### config.mk
export PLATFORM = asap7
export DESIGN_NAME = crc16_tx_framer_flat
export DESIGN_NICKNAME = d
export VERILOG_FILES = /design/src/rtl/crc16_tx_framer_if.sv /design/src/rtl/crc16_tx_framer.sv /design/src/flat_wrapper.sv
export SDC_FILE = /design/constraint.sdc
export NUM_CORES = 1
export LEC_CHECK = 0
export BUFFER_PORTS_ARGS = -buffer_cell BUFx2_ASAP7_75t_R
export CORE_MARGIN = 2
export CORE_UTILIZATION = 58
export CORNER = TC
export DETAILED_ROUTE_END_ITERATION = 8
export PLACE_DENSITY = 0.78
export REMOVE_ABC_BUFFERS = 1
export SLEW_MARGIN = 20
export SYNTH_ARGS = -nofsm -noshare
export SYNTH_HDL_FRONTEND = slang
export SYNTH_SLANG_ARGS = --single-unit
### constraint.sdc
# times in ps, capacitances in fF
create_clock -name clck -period 760 [get_ports clck]
set_input_delay 152 -clock clck [delete_from_list [all_inputs] [get_ports clck]]
set_output_delay 152 -clock clck [all_outputs]
set_load 2 [all_outputs]
### src/rtl/crc16_tx_framer_if.sv
// Handshake, serial stream and status signals of the CRC-16 transmit framer.
// The framer connects through the slave modport, its driver through master.
interface crc16_tx_framer_if #(
    parameter int unsigned LEN_W = 6
);
    logic             go;
    logic [LEN_W-1:0] frame_len;
    logic [7:0]       in_byte;
    logic             in_valid;
    logic             in_ready;
    logic             tx_en;
    logic             tx_bit;
    logic             tx_valid;
    logic             tx_last;
    logic             busy;
    logic             done;
    logic [15:0]      crc_out;

    modport master (
        output go, frame_len, in_byte, in_valid, tx_en,
        input  in_ready, tx_bit, tx_valid, tx_last, busy, done, crc_out
    );

    modport slave (
        input  go, frame_len, in_byte, in_valid, tx_en,
        output in_ready, tx_bit, tx_valid, tx_last, busy, done, crc_out
    );
endinterface

### src/rtl/crc16_tx_framer.sv
// Serializes payload bytes MSB first and appends a CRC-16 (poly 0x8005, no reflection),
// so a matching serial checker preset to CRC_INIT ends the frame at zero.
module crc16_tx_framer #(
    parameter int unsigned LEN_W    = 6,
    parameter logic [15:0] CRC_INIT = 16'hFFFF
) (
    input logic              clck,
    input logic              start,
    crc16_tx_framer_if.slave bus
);
    typedef enum logic [2:0] {StIdle, StLoad, StData, StCrc, StDone} state_e;

    state_e           state_q;
    logic [LEN_W-1:0] byte_cnt_q;
    logic [3:0]       bit_cnt_q;
    logic [7:0]       shift_q;
    logic [15:0]      out_shift_q;
    logic [15:0]      crc_q;
    logic [15:0]      crc_d;
    logic [15:0]      crc_out_q;
    logic             fb;
    logic             in_ready_q;
    logic             tx_valid_q;
    logic             tx_last_q;
    logic             busy_q;
    logic             done_q;

    always_comb begin
        fb    = crc_q[15] ^ shift_q[7];
        crc_d = {crc_q[14] ^ fb, crc_q[13:2], crc_q[1] ^ fb, crc_q[0], fb};
    end

    always_ff @(posedge clck) begin
        if (start) begin
            state_q     <= StIdle;
            byte_cnt_q  <= '0;
            bit_cnt_q   <= '0;
            shift_q     <= '0;
            out_shift_q <= '0;
            crc_q       <= CRC_INIT;
            crc_out_q   <= '0;
            in_ready_q  <= 1'b0;
            tx_valid_q  <= 1'b0;
            tx_last_q   <= 1'b0;
            busy_q      <= 1'b0;
            done_q      <= 1'b0;
        end else begin
            done_q <= 1'b0;
            case (state_q)
                StIdle: begin
                    if (bus.go) begin
                        byte_cnt_q <= bus.frame_len;
                        crc_q      <= CRC_INIT;
                        bit_cnt_q  <= '0;
                        busy_q     <= 1'b1;
                        // An empty frame sends only the preset CRC.
                        if (bus.frame_len == '0) begin
                            state_q     <= StCrc;
                            out_shift_q <= CRC_INIT;
                            crc_out_q   <= CRC_INIT;
                            tx_valid_q  <= 1'b1;
                        end else begin
                            state_q    <= StLoad;
                            in_ready_q <= 1'b1;
                        end
                    end
                end
                StLoad: begin
                    if (bus.in_valid) begin
                        shift_q    <= bus.in_byte;
                        bit_cnt_q  <= '0;
                        state_q    <= StData;
                        in_ready_q <= 1'b0;
                        tx_valid_q <= 1'b1;
                    end
                end
                StData: begin
                    if (bus.tx_en) begin
                        crc_q     <= crc_d;
                        shift_q   <= {shift_q[6:0], 1'b0};
                        bit_cnt_q <= bit_cnt_q + 4'd1;
                        if (bit_cnt_q == 4'd7) begin
                            bit_cnt_q  <= '0;
                            byte_cnt_q <= byte_cnt_q - LEN_W'(1);
                            if (byte_cnt_q == LEN_W'(1)) begin
                                state_q     <= StCrc;
                                out_shift_q <= crc_d;
                                crc_out_q   <= crc_d;
                            end else begin
                                state_q    <= StLoad;
                                in_ready_q <= 1'b1;
                                tx_valid_q <= 1'b0;
                            end
                        end
                    end
                end
                StCrc: begin
                    if (bus.tx_en) begin
                        out_shift_q <= {out_shift_q[14:0], 1'b0};
                        bit_cnt_q   <= bit_cnt_q + 4'd1;
                        tx_last_q   <= (bit_cnt_q == 4'd14);
                        if (bit_cnt_q == 4'd15) begin
                            state_q    <= StDone;
                            bit_cnt_q  <= '0;
                            tx_valid_q <= 1'b0;
                            tx_last_q  <= 1'b0;
                            done_q     <= 1'b1;
                        end
                    end
                end
                StDone: begin
                    state_q <= StIdle;
                    busy_q  <= 1'b0;
                end
                default: state_q <= StIdle;
            endcase
        end
    end

    assign bus.tx_bit   = (state_q == StData) ? shift_q[7] :
                          (state_q == StCrc)  ? out_shift_q[15] : 1'b0;
    assign bus.in_ready = in_ready_q;
    assign bus.tx_valid = tx_valid_q;
    assign bus.tx_last  = tx_last_q;
    assign bus.busy     = busy_q;
    assign bus.done     = done_q;
    assign bus.crc_out  = crc_out_q;
endmodule

### src/flat_wrapper.sv
// flat-port wrapper written by rule: the top's interface ports become plain ports
module crc16_tx_framer_flat 
#(
    parameter int unsigned LEN_W    = 6,
    parameter logic [15:0] CRC_INIT = 16'hFFFF
)
  (clck, start, bus_go, bus_frame_len, bus_in_byte, bus_in_valid, bus_tx_en, bus_in_ready, bus_tx_bit, bus_tx_valid, bus_tx_last, bus_busy, bus_done, bus_crc_out);
  crc16_tx_framer_if #(.LEN_W(LEN_W)) bus_i ();
  input logic clck;
  input logic start;
  input wire logic [$bits(bus_i.go)-1:0] bus_go;
  input wire logic [$bits(bus_i.frame_len)-1:0] bus_frame_len;
  input wire logic [$bits(bus_i.in_byte)-1:0] bus_in_byte;
  input wire logic [$bits(bus_i.in_valid)-1:0] bus_in_valid;
  input wire logic [$bits(bus_i.tx_en)-1:0] bus_tx_en;
  output wire logic [$bits(bus_i.in_ready)-1:0] bus_in_ready;
  output wire logic [$bits(bus_i.tx_bit)-1:0] bus_tx_bit;
  output wire logic [$bits(bus_i.tx_valid)-1:0] bus_tx_valid;
  output wire logic [$bits(bus_i.tx_last)-1:0] bus_tx_last;
  output wire logic [$bits(bus_i.busy)-1:0] bus_busy;
  output wire logic [$bits(bus_i.done)-1:0] bus_done;
  output wire logic [$bits(bus_i.crc_out)-1:0] bus_crc_out;
  assign bus_i.go = bus_go;
  assign bus_i.frame_len = bus_frame_len;
  assign bus_i.in_byte = bus_in_byte;
  assign bus_i.in_valid = bus_in_valid;
  assign bus_i.tx_en = bus_tx_en;
  assign bus_in_ready = bus_i.in_ready;
  assign bus_tx_bit = bus_i.tx_bit;
  assign bus_tx_valid = bus_i.tx_valid;
  assign bus_tx_last = bus_i.tx_last;
  assign bus_busy = bus_i.busy;
  assign bus_done = bus_i.done;
  assign bus_crc_out = bus_i.crc_out;
  crc16_tx_framer #(.LEN_W(LEN_W), .CRC_INIT(CRC_INIT)) u_core (.clck(clck), .start(start), .bus(bus_i));
endmodule
* Word-level counts from Yosys, hierarchy flattened
Cells that the tools add are included.
** Operators by class
- $add $sub $neg :: 2
- Equality and inequality tests :: 18
- Reductions and logical operators :: 20
- Mux-type cells :: 56
- Bitwise logic cells :: 5
** Operators by type and width (count)
- 16-bit 2-to-1 mux :: 8
- 16-bit one-hot mux with 2 select lines :: 2
- 16-bit one-hot mux with 3 select lines :: 1
- 4-bit 2-to-1 mux :: 6
- 1-bit 2-to-1 mux :: 19
- 3-bit 2-to-1 mux :: 6
- 6-bit 2-to-1 mux :: 3
- 8-bit 2-to-1 mux :: 2
- 4-bit one-hot mux with 4 select lines :: 1
- 8-bit one-hot mux with 2 select lines :: 1
- 7-bit AND reduction :: 2
- 2-bit inequality test, second input constant :: 6
- 3-bit one-hot mux with 4 select lines :: 1
- 6-bit one-hot mux with 2 select lines :: 1
- 6-bit AND reduction :: 2
- 9-bit AND reduction :: 1
- 4-bit equality test, second input constant :: 2
- 2-bit by 1-bit inequality test with 1-bit output, second input constant :: 4
- 3-bit by 2-bit equality test with 1-bit output, second input constant :: 2
- 6-bit by 1-bit equality test with 1-bit output, second input constant :: 1
- 6-bit zero test :: 1
- 3-bit AND reduction :: 2
- 2-bit nonzero test :: 3
- 3-bit nonzero test :: 2
- 17 further kinds :: 22
** Storage, ports and cells
- Flip-flop bits (word level) :: 74
- Output and inout bits :: 22

* Longest topological paths before layout
Gate-level depths: netlist of run 1.
- Depth in word-level cells :: 6
- Gate-level depth with buffers :: 8

* Worst setup path before layout of run 1
No wires, ideal clock.
- Path type :: flip-flop to output port
- Start point :: register u_core.state_q[1]
- End point :: output port bus_tx_bit
- Stages on the path, launching flop included :: 6
- Path slack :: 392.1 ps
- Arrival time :: 215.9 ps
- Path buffers :: 2
- Cells stage by stage :: DFFHQNx1 -> INVx3 -> BUFx3 -> AND2x2 -> BUFx2 -> OA211x2
** Between the ends
- Word-level cells in the longest chain between the ends :: 3
- Elaborated cells on any way between the ends :: 4
- Those cells by class :: 2 x eq/ne; 2 x mux
** Ends and longest elaborated chain
- from (decl) :: line crc16_tx_framer.sv:13 : state_e state_q;
- from (signal assigned) :: line crc16_tx_framer.sv:35 : state_q <= StIdle;
- from (signal assigned) :: line crc16_tx_framer.sv:58 : state_q <= StCrc;
- from (signal assigned) :: line crc16_tx_framer.sv:63 : state_q <= StLoad;
- 3-bit by 2-bit equality test with 1-bit output :: line crc16_tx_framer.sv:121 : (state_q == StCrc) ? out_shift_q[15] : 1'b0;
- 1-bit 2-to-1 mux :: line crc16_tx_framer.sv:121
- 1-bit 2-to-1 mux * :: line crc16_tx_framer.sv:120 : assign bus.tx_bit = (state_q == StData) ? shift_q[7] :
- to (decl) :: line flat_wrapper.sv:17 : output wire logic [$bits(bus_i.tx_bit)-1:0] bus_tx_bit;
Every way passes the cells marked *; elsewhere a longest branch is shown, timed or not.

* Final worst setup path of run 1
Ends and elaborated chain as after synthesis.

==> results.json, run 1 <==
{
  "grt_pass1_vias": 3763,
  "cts_setup_buffers": 0,
  "rsz0062_at_grt": "no",
  "wl_m4_um": 97,
  "core-area_sq_um": 97.6,
  "layout.cells.non_filler": 540,
  "dr.pass1.iters": 3,
  "finish.utilization_pct": 63.7,
  "synth_area_leader_cell": "DFFHQNx1",
  "fmax_mhz": 1890,
  "cts_resized": 0,
  "power_density_nw_per_um2": 6820,
  "wl_per_cell_um": 2.06,
  "path_buf_inv": 2,
  "cts_sinks": 74,
  "ioPinCount": 41,
  "drv_cap": 0,
  "yosys_most_used_dff": "DFFHQNx1",
  "critPathSlowestCell": "DFFHQNx1",
  "skew_ps": 6.66,
  "die-height_um": 14.1,
  "grt_pass1_wl_mm": 1.84,
  "wl_mm": 1.12,
  "clk_pin_slew_ps": 35,
  "status": "finished clean",
  "die_w_um": 14.1,
  "synth_cell_types": 40,
  "grt_usage_pct": 6.86,
  "hpwl_um": 754,
  "hold_buffers": 0,
  "synth.yosys.seq_area_share_pct": 36.2,
  "ys_top_cells_by_area": "DFFHQNx1 36%, AOI211x1 11%, AO21x1 7.5%, AND4x1 6.7%, OR3x1 3.8%",
  "period_share_pct": 69.5,
  "finalWeightedCongestion": 0.542,
  "finalInstanceArea_sq_um": 62.2,
  "synth_area_sq_um": 59.5,
  "synthArstFlopShare_pct": 0,
  "critPathKind": "reg2out",
  "drc_errors": 0,
  "root_buffer": "BUFx2",
  "path_delay_family": "flip-flops",
  "cp.required_ps": 608,
  "die-area_sq_um": 200,
  "slew_violations": 0,
  "setup_viol": 0,
  "num_vias": 4120,
  "m3WireLength_um": 549,
  "min_period_ps": 528,
  "syn_avg_cell_area_sq_um": 0.132,
  "critPathCaptureType": "output pin",
  "tritoncts": "built",
  "worstPathCellList": "INVx3, AND2x2, OA211x2, BUFx2",
  "synth_most_common_cell": "DFFHQNx1",
  "hp-class": "reg2reg",
  "vdd_drop_max_mv": 2.28,
  "path_max_fanout": 24,
  "placed_cell_area_sq_um": 61.0,
  "drtIter0Drc": 172,
  "yosysTopAreaCellShare_pct": 36.2,
  "grt_max_degree": 61,
  "num_rows": 36,
  "h-tree-depth": 3,
  "postSynthCellCount": 452,
  "p_leak_nw": 51.1,
  "drtAntennaViolNets": 0,
  "cts_inserted_buffers": 9,
  "clk_path_buf_depth": 2,
  "cp.arrival_ps": 376,
  "drive_above_1_share_pct": 27.8,
  "drt-m2-wl_um": 437,
  "tns_ps": 0,
  "tightest_slew_ps": 229,
  "synth_common_cells": "74 x DFFHQNx1, 51 x AO21x1, 42 x INVx1, 39 x AND4x1, 36 x AOI211x1",
  "antenna_cells": 0,
  "syn2layout_area_growth_pct": 4.50,
  "startpoint_type": "flip-flop",
  "ys_ff_latch": 74,
  "hold_viol_final": 0,
  "via_per_inst": 7.63,
  "yosys_warnings": 1,
  "maxSlewHeadroom_pct": 28.4,
  "grt.overflow.total": 0,
  "clkLatencyLatePin_ps": 65,
  "finish.net_count": 483,
  "port_buffers": 40,
  "initial_core_util_pct": 61.0,
  "slowest_delay_ps": 133,
  "placed_cells": 525
}
## cell type report
type	count	area, sq um
Clock buffer	11	0.933
Inverter	45	2.03
Multi-Input combinational cell	291	32.1
Tap cell	72	2.10
Timing Repair Buffer	43	3.18
Sequential cell	74	21.6
Fill cell	535	35.4
Clock inverter	4	0.321
## state kept, by name, indices dropped and copies added (netlist names)
signal	count
u_core.bus.busy	1
u_core.byte_cnt_q	6
u_core.bus.tx_valid	1
u_core.state_q	3
u_core.bus.crc_out	16
u_core.out_shift_q	16
u_core.shift_q	8
u_core.bus.tx_last	1
u_core.bit_cnt_q	4
u_core.crc_q	16
u_core.bus.done	1
u_core.bus.in_ready	1
## where the power goes
group / switching, mW / internal (mW) / leakage (nW)
registers: 0.0289 / 0.162 / 16.3
logic: 0.101 / 0.0713 / 33.5
clock network: 0.0402 / 0.0211 / 1.35
## path summary, 6_finish.rpt
path                            slack, ps  depth (start not counted)                        startpoint                                 end
worst min register to register         52                          1  u_core.bus.tx_valid$_SDFFE_PP0P_    u_core.bus.tx_valid$_SDFFE_PP0P_
worst min-delay path                   52                          1  u_core.bus.tx_valid$_SDFFE_PP0P_    u_core.bus.tx_valid$_SDFFE_PP0P_
worst max-delay path                  232                          4    u_core.state_q[1]$_SDFFE_PP0P_                          bus_tx_bit
worst max register to register        310                          5    u_core.state_q[1]$_SDFFE_PP0P_  u_core.bus.crc_out[0]$_SDFFE_PP0P_
## kinds of logic (layout without fill, tap and decap cells)
family | after synthesis | in the layout | share of synthesized area, %
AOI/OAI and AO/OA | 142 | 142 | 29.3
and+or+nand+nor | 145 | 145 | 23.5
xor gates and xnor gates | 4 | 4 | 1.08
DFF | 74 | 74 | 36.2
buffers and inverters | 87 | 103 | 9.87
## cells in the final DEF, fill, tap and decap left out, types with 4 or more instances in the layout
cell type | synthesis | routed
NAND2x1 | 23 | 23
INVx1 | 42 | 42
INVx3 | 1 | 4
AND4x1 | 39 | 39
AO21x1 | 51 | 51
AND3x1 | 9 | 9
OA211x2 | 18 | 18
NOR2x1 | 6 | 6
BUFx2 | 28 | 50
DFFHQNx1 | 74 | 74
AOI21x1 | 12 | 12
OR4x1 | 4 | 4
AND2x2 | 25 | 25
AOI211x1 | 36 | 36
OR3x1 | 26 | 26
OA21x2 | 9 | 9
## stage by stage
stage | worst slack (ps) | total power, mW | hold slack, ps
final | 232 | 0.424 | 51.8
after global routing | 214 | 0.440 | 54.7
after CTS | 234 | 0.425 | 52.5
after detailed placement | 302 | 0.368 | 53.6
after global placement | 310 | 0.366 | 53.6
after floorplan | 318 | 0.331 | 51.6
## metal layers
layer  share of wire [%]  global-route usage (%)  vias to the layer above
M7                     0                       0                        -
M6                     0                       0                        0
M5                   2.7                    1.76                        0
M4                   8.7                    2.46                       33
M3                    49                    13.4                      218
M2                    39                    15.7                     2229
M1                     -                       -                     1640
No activity file was read; power rests on OpenSTA's default activity.
==> run 2: changes to the inputs <==
clock period = 500 ps   (was 760 ps; I/O delays follow)
==> results.json, run 2 (synthesis results as in run 1) <==
{
  "drtAntennaViolNets": 0,
  "worstPathCellList": "AND2x2, OA211x2, BUFx2",
  "p_leak_nw": 52.1,
  "wl_mm": 1.12,
  "cp-startpoint": "u_core.state_q[2]$_SDFFE_PP0P_",
  "r2r_cells": 5,
  "slew_violations": 0,
  "setup_viol": 0,
  "hold_buffers": 0,
  "maxSlewHeadroom_pct": 53.3,
  "cts_inserted_buffers": 9,
  "cts_resized": 0,
  "initial_core_util_pct": 61.0,
  "layout.cells.non_filler": 543,
  "path_max_fanout": 14,
  "fmax_mhz": 2560,
  "power_density_nw_per_um2": 10600,
  "core-area_sq_um": 97.6,
  "root_buffer": "BUFx2",
  "rsz0062_at_grt": "no",
  "crit_cells": 3,
  "slowest_delay_ps": 94,
  "tritoncts": "built",
  "cp.required_ps": 400,
  "drive_above_1_share_pct": 28.2,
  "status": "finished clean",
  "finalWeightedCongestion": 0.545,
  "tns_ps": 0,
  "die-height_um": 14.1,
  "drc_errors": 0,
  "startpoint_type": "flip-flop",
  "placed_cells": 528,
  "cts_setup_buffers": 0,
  "antenna_cells": 0,
  "num_vias": 4155,
  "num_rows": 36,
  "endpoint": "bus_tx_bit",
  "critPathCaptureType": "output pin",
  "combPwrFrac_pct": 41.7,
  "grt.overflow.total": 0,
  "grt_pass1_wl_mm": 1.83,
  "swShare_pct": 39.5,
  "r2r_end": "u_core.out_shift_q[0]$_SDFFE_PP0P_",
  "grt_max_degree": 41,
  "hpwl_um": 739,
  "reg2reg_from": "u_core.bit_cnt_q[1]$_SDFFE_PP0P_",
  "dr.pass1.iters": 4,
  "clkPwrFrac_pct": 16.3,
  "tightest_slew_ps": 150,
  "vdd_drop_max_mv": 3.28,
  "finish.net_count": 486,
  "post-place-ws_ps": 108,
  "die_w_um": 14.1,
  "hold_viol_final": 0,
  "switchingPower_mw": 0.262,
  "cp.arrival_ps": 291,
  "port_buffers": 40,
  "hp-class": "reg2reg",
  "min_period_ps": 391,
  "clkLatencyLatePin_ps": 66,
  "grt_pass1_vias": 3801,
  "syn2layout_area_growth_pct": 5.51,
  "clk_pin_slew_ps": 37,
  "layout_setup_ws_ps": 109,
  "clk_path_buf_depth": 2,
  "skew_ps": 6.69,
  "r2r_slack_ps": 127,
  "ioPinCount": 41,
  "critPathKind": "reg2out",
  "cts_sinks": 74,
  "h-tree-depth": 3,
  "path_delay_family": "flip-flops",
  "internal_power_mw": 0.402,
  "layout_commonest_cell": "DFFHQNx1",
  "critPathSlowestCell": "DFFHQNx1",
  "drv_cap": 0,
  "die-area_sq_um": 200,
  "period_share_pct": 78.2,
  "layout_common_cells": "74 x DFFHQNx1, 51 x AO21x1, 50 x BUFx2, 42 x INVx1, 39 x AND4x1",
  "path_buf_inv": 1,
  "wl_per_cell_um": 2.06,
  "seqPwrFrac_pct": 41.9,
  "drtIter0Drc": 189,
  "grt_usage_pct": 6.86,
  "via_per_inst": 7.65
}
[run 2: layout make-up]
cell class,instances,area [sq um]
Inverter,45,2.03
Sequential cell,74,21.6
Clock buffer,12,1.28
Multi-Input combinational cell,291,32.1
Clock inverter,3,0.248
Fill cell,531,34.8
Tap cell,72,2.10
Timing Repair Buffer,46,3.50
[run 2: stage by stage]
step | hold slack (ps) | power [mW] | util [%] | instance area (sq um)
6_report | 53.0 | 0.665 | 64.4 | 62.8
5_1_grt | 55.3 | 0.688 | 64.4 | 62.8
4_1_cts | 52.9 | 0.666 | 64.4 | 62.8
3_5_place_dp | 54.2 | 0.563 | 62.8 | 61.3
3_3_place_gp | 53.0 | 0.561 | 62.8 | 61.3
2_1_floorplan | 51.6 | 0.503 | - | 55.7
[run 2: power by group through the flow]
stage               combinational [mW]  clock, mW  sequential [mW]
finish                           0.277      0.109            0.279
global route                     0.292      0.115            0.281
CTS                              0.278      0.110            0.279
detailed placement               0.276          0            0.287
global placement                 0.274          0            0.287
floorplan                        0.211          0            0.292
[run 2: worst reg2reg max path, delay by kind of cell (launching register included)]
kind,cells,stage delay [ps]
DFF,1,86
AOI/OAI and AO/OA,2,124
and+or+nand+nor,3,148
[run 2: how the worst min path moves through the flow]
| stage | slack [ps] | startpoint | endpoint | cells past startpoint |
|---|---|---|---|---|
| CTS | 53 | u_core.bus.tx_valid$_SDFFE_PP0P_ | u_core.bus.tx_valid$_SDFFE_PP0P_ | 1 |
| global placement | 53 | u_core.bus.tx_valid$_SDFFE_PP0P_ | u_core.bus.tx_valid$_SDFFE_PP0P_ | 1 |
| detailed placement | 54 | u_core.bus.tx_valid$_SDFFE_PP0P_ | u_core.bus.tx_valid$_SDFFE_PP0P_ | 1 |
| floorplan | 52 | u_core.bus.tx_valid$_SDFFE_PP0P_ | u_core.bus.tx_valid$_SDFFE_PP0P_ | 1 |
| global route | 55 | u_core.bus.tx_valid$_SDFFE_PP0P_ | u_core.bus.tx_valid$_SDFFE_PP0P_ | 1 |
| finish | 53 | u_core.bus.tx_valid$_SDFFE_PP0P_ | u_core.bus.tx_valid$_SDFFE_PP0P_ | 1 |
[run 2: routing by layer]
layer / GRT usage (%) / vias up / wire length, um
M1: - / 1646 / -
M2: 16.0 / 2237 / 428
M3: 13.1 / 240 / 542
M4: 2.58 / 32 / 111
M5: 1.78 / 0 / 33
M6: 0 / 0 / 0
M7: 0 / - / 0
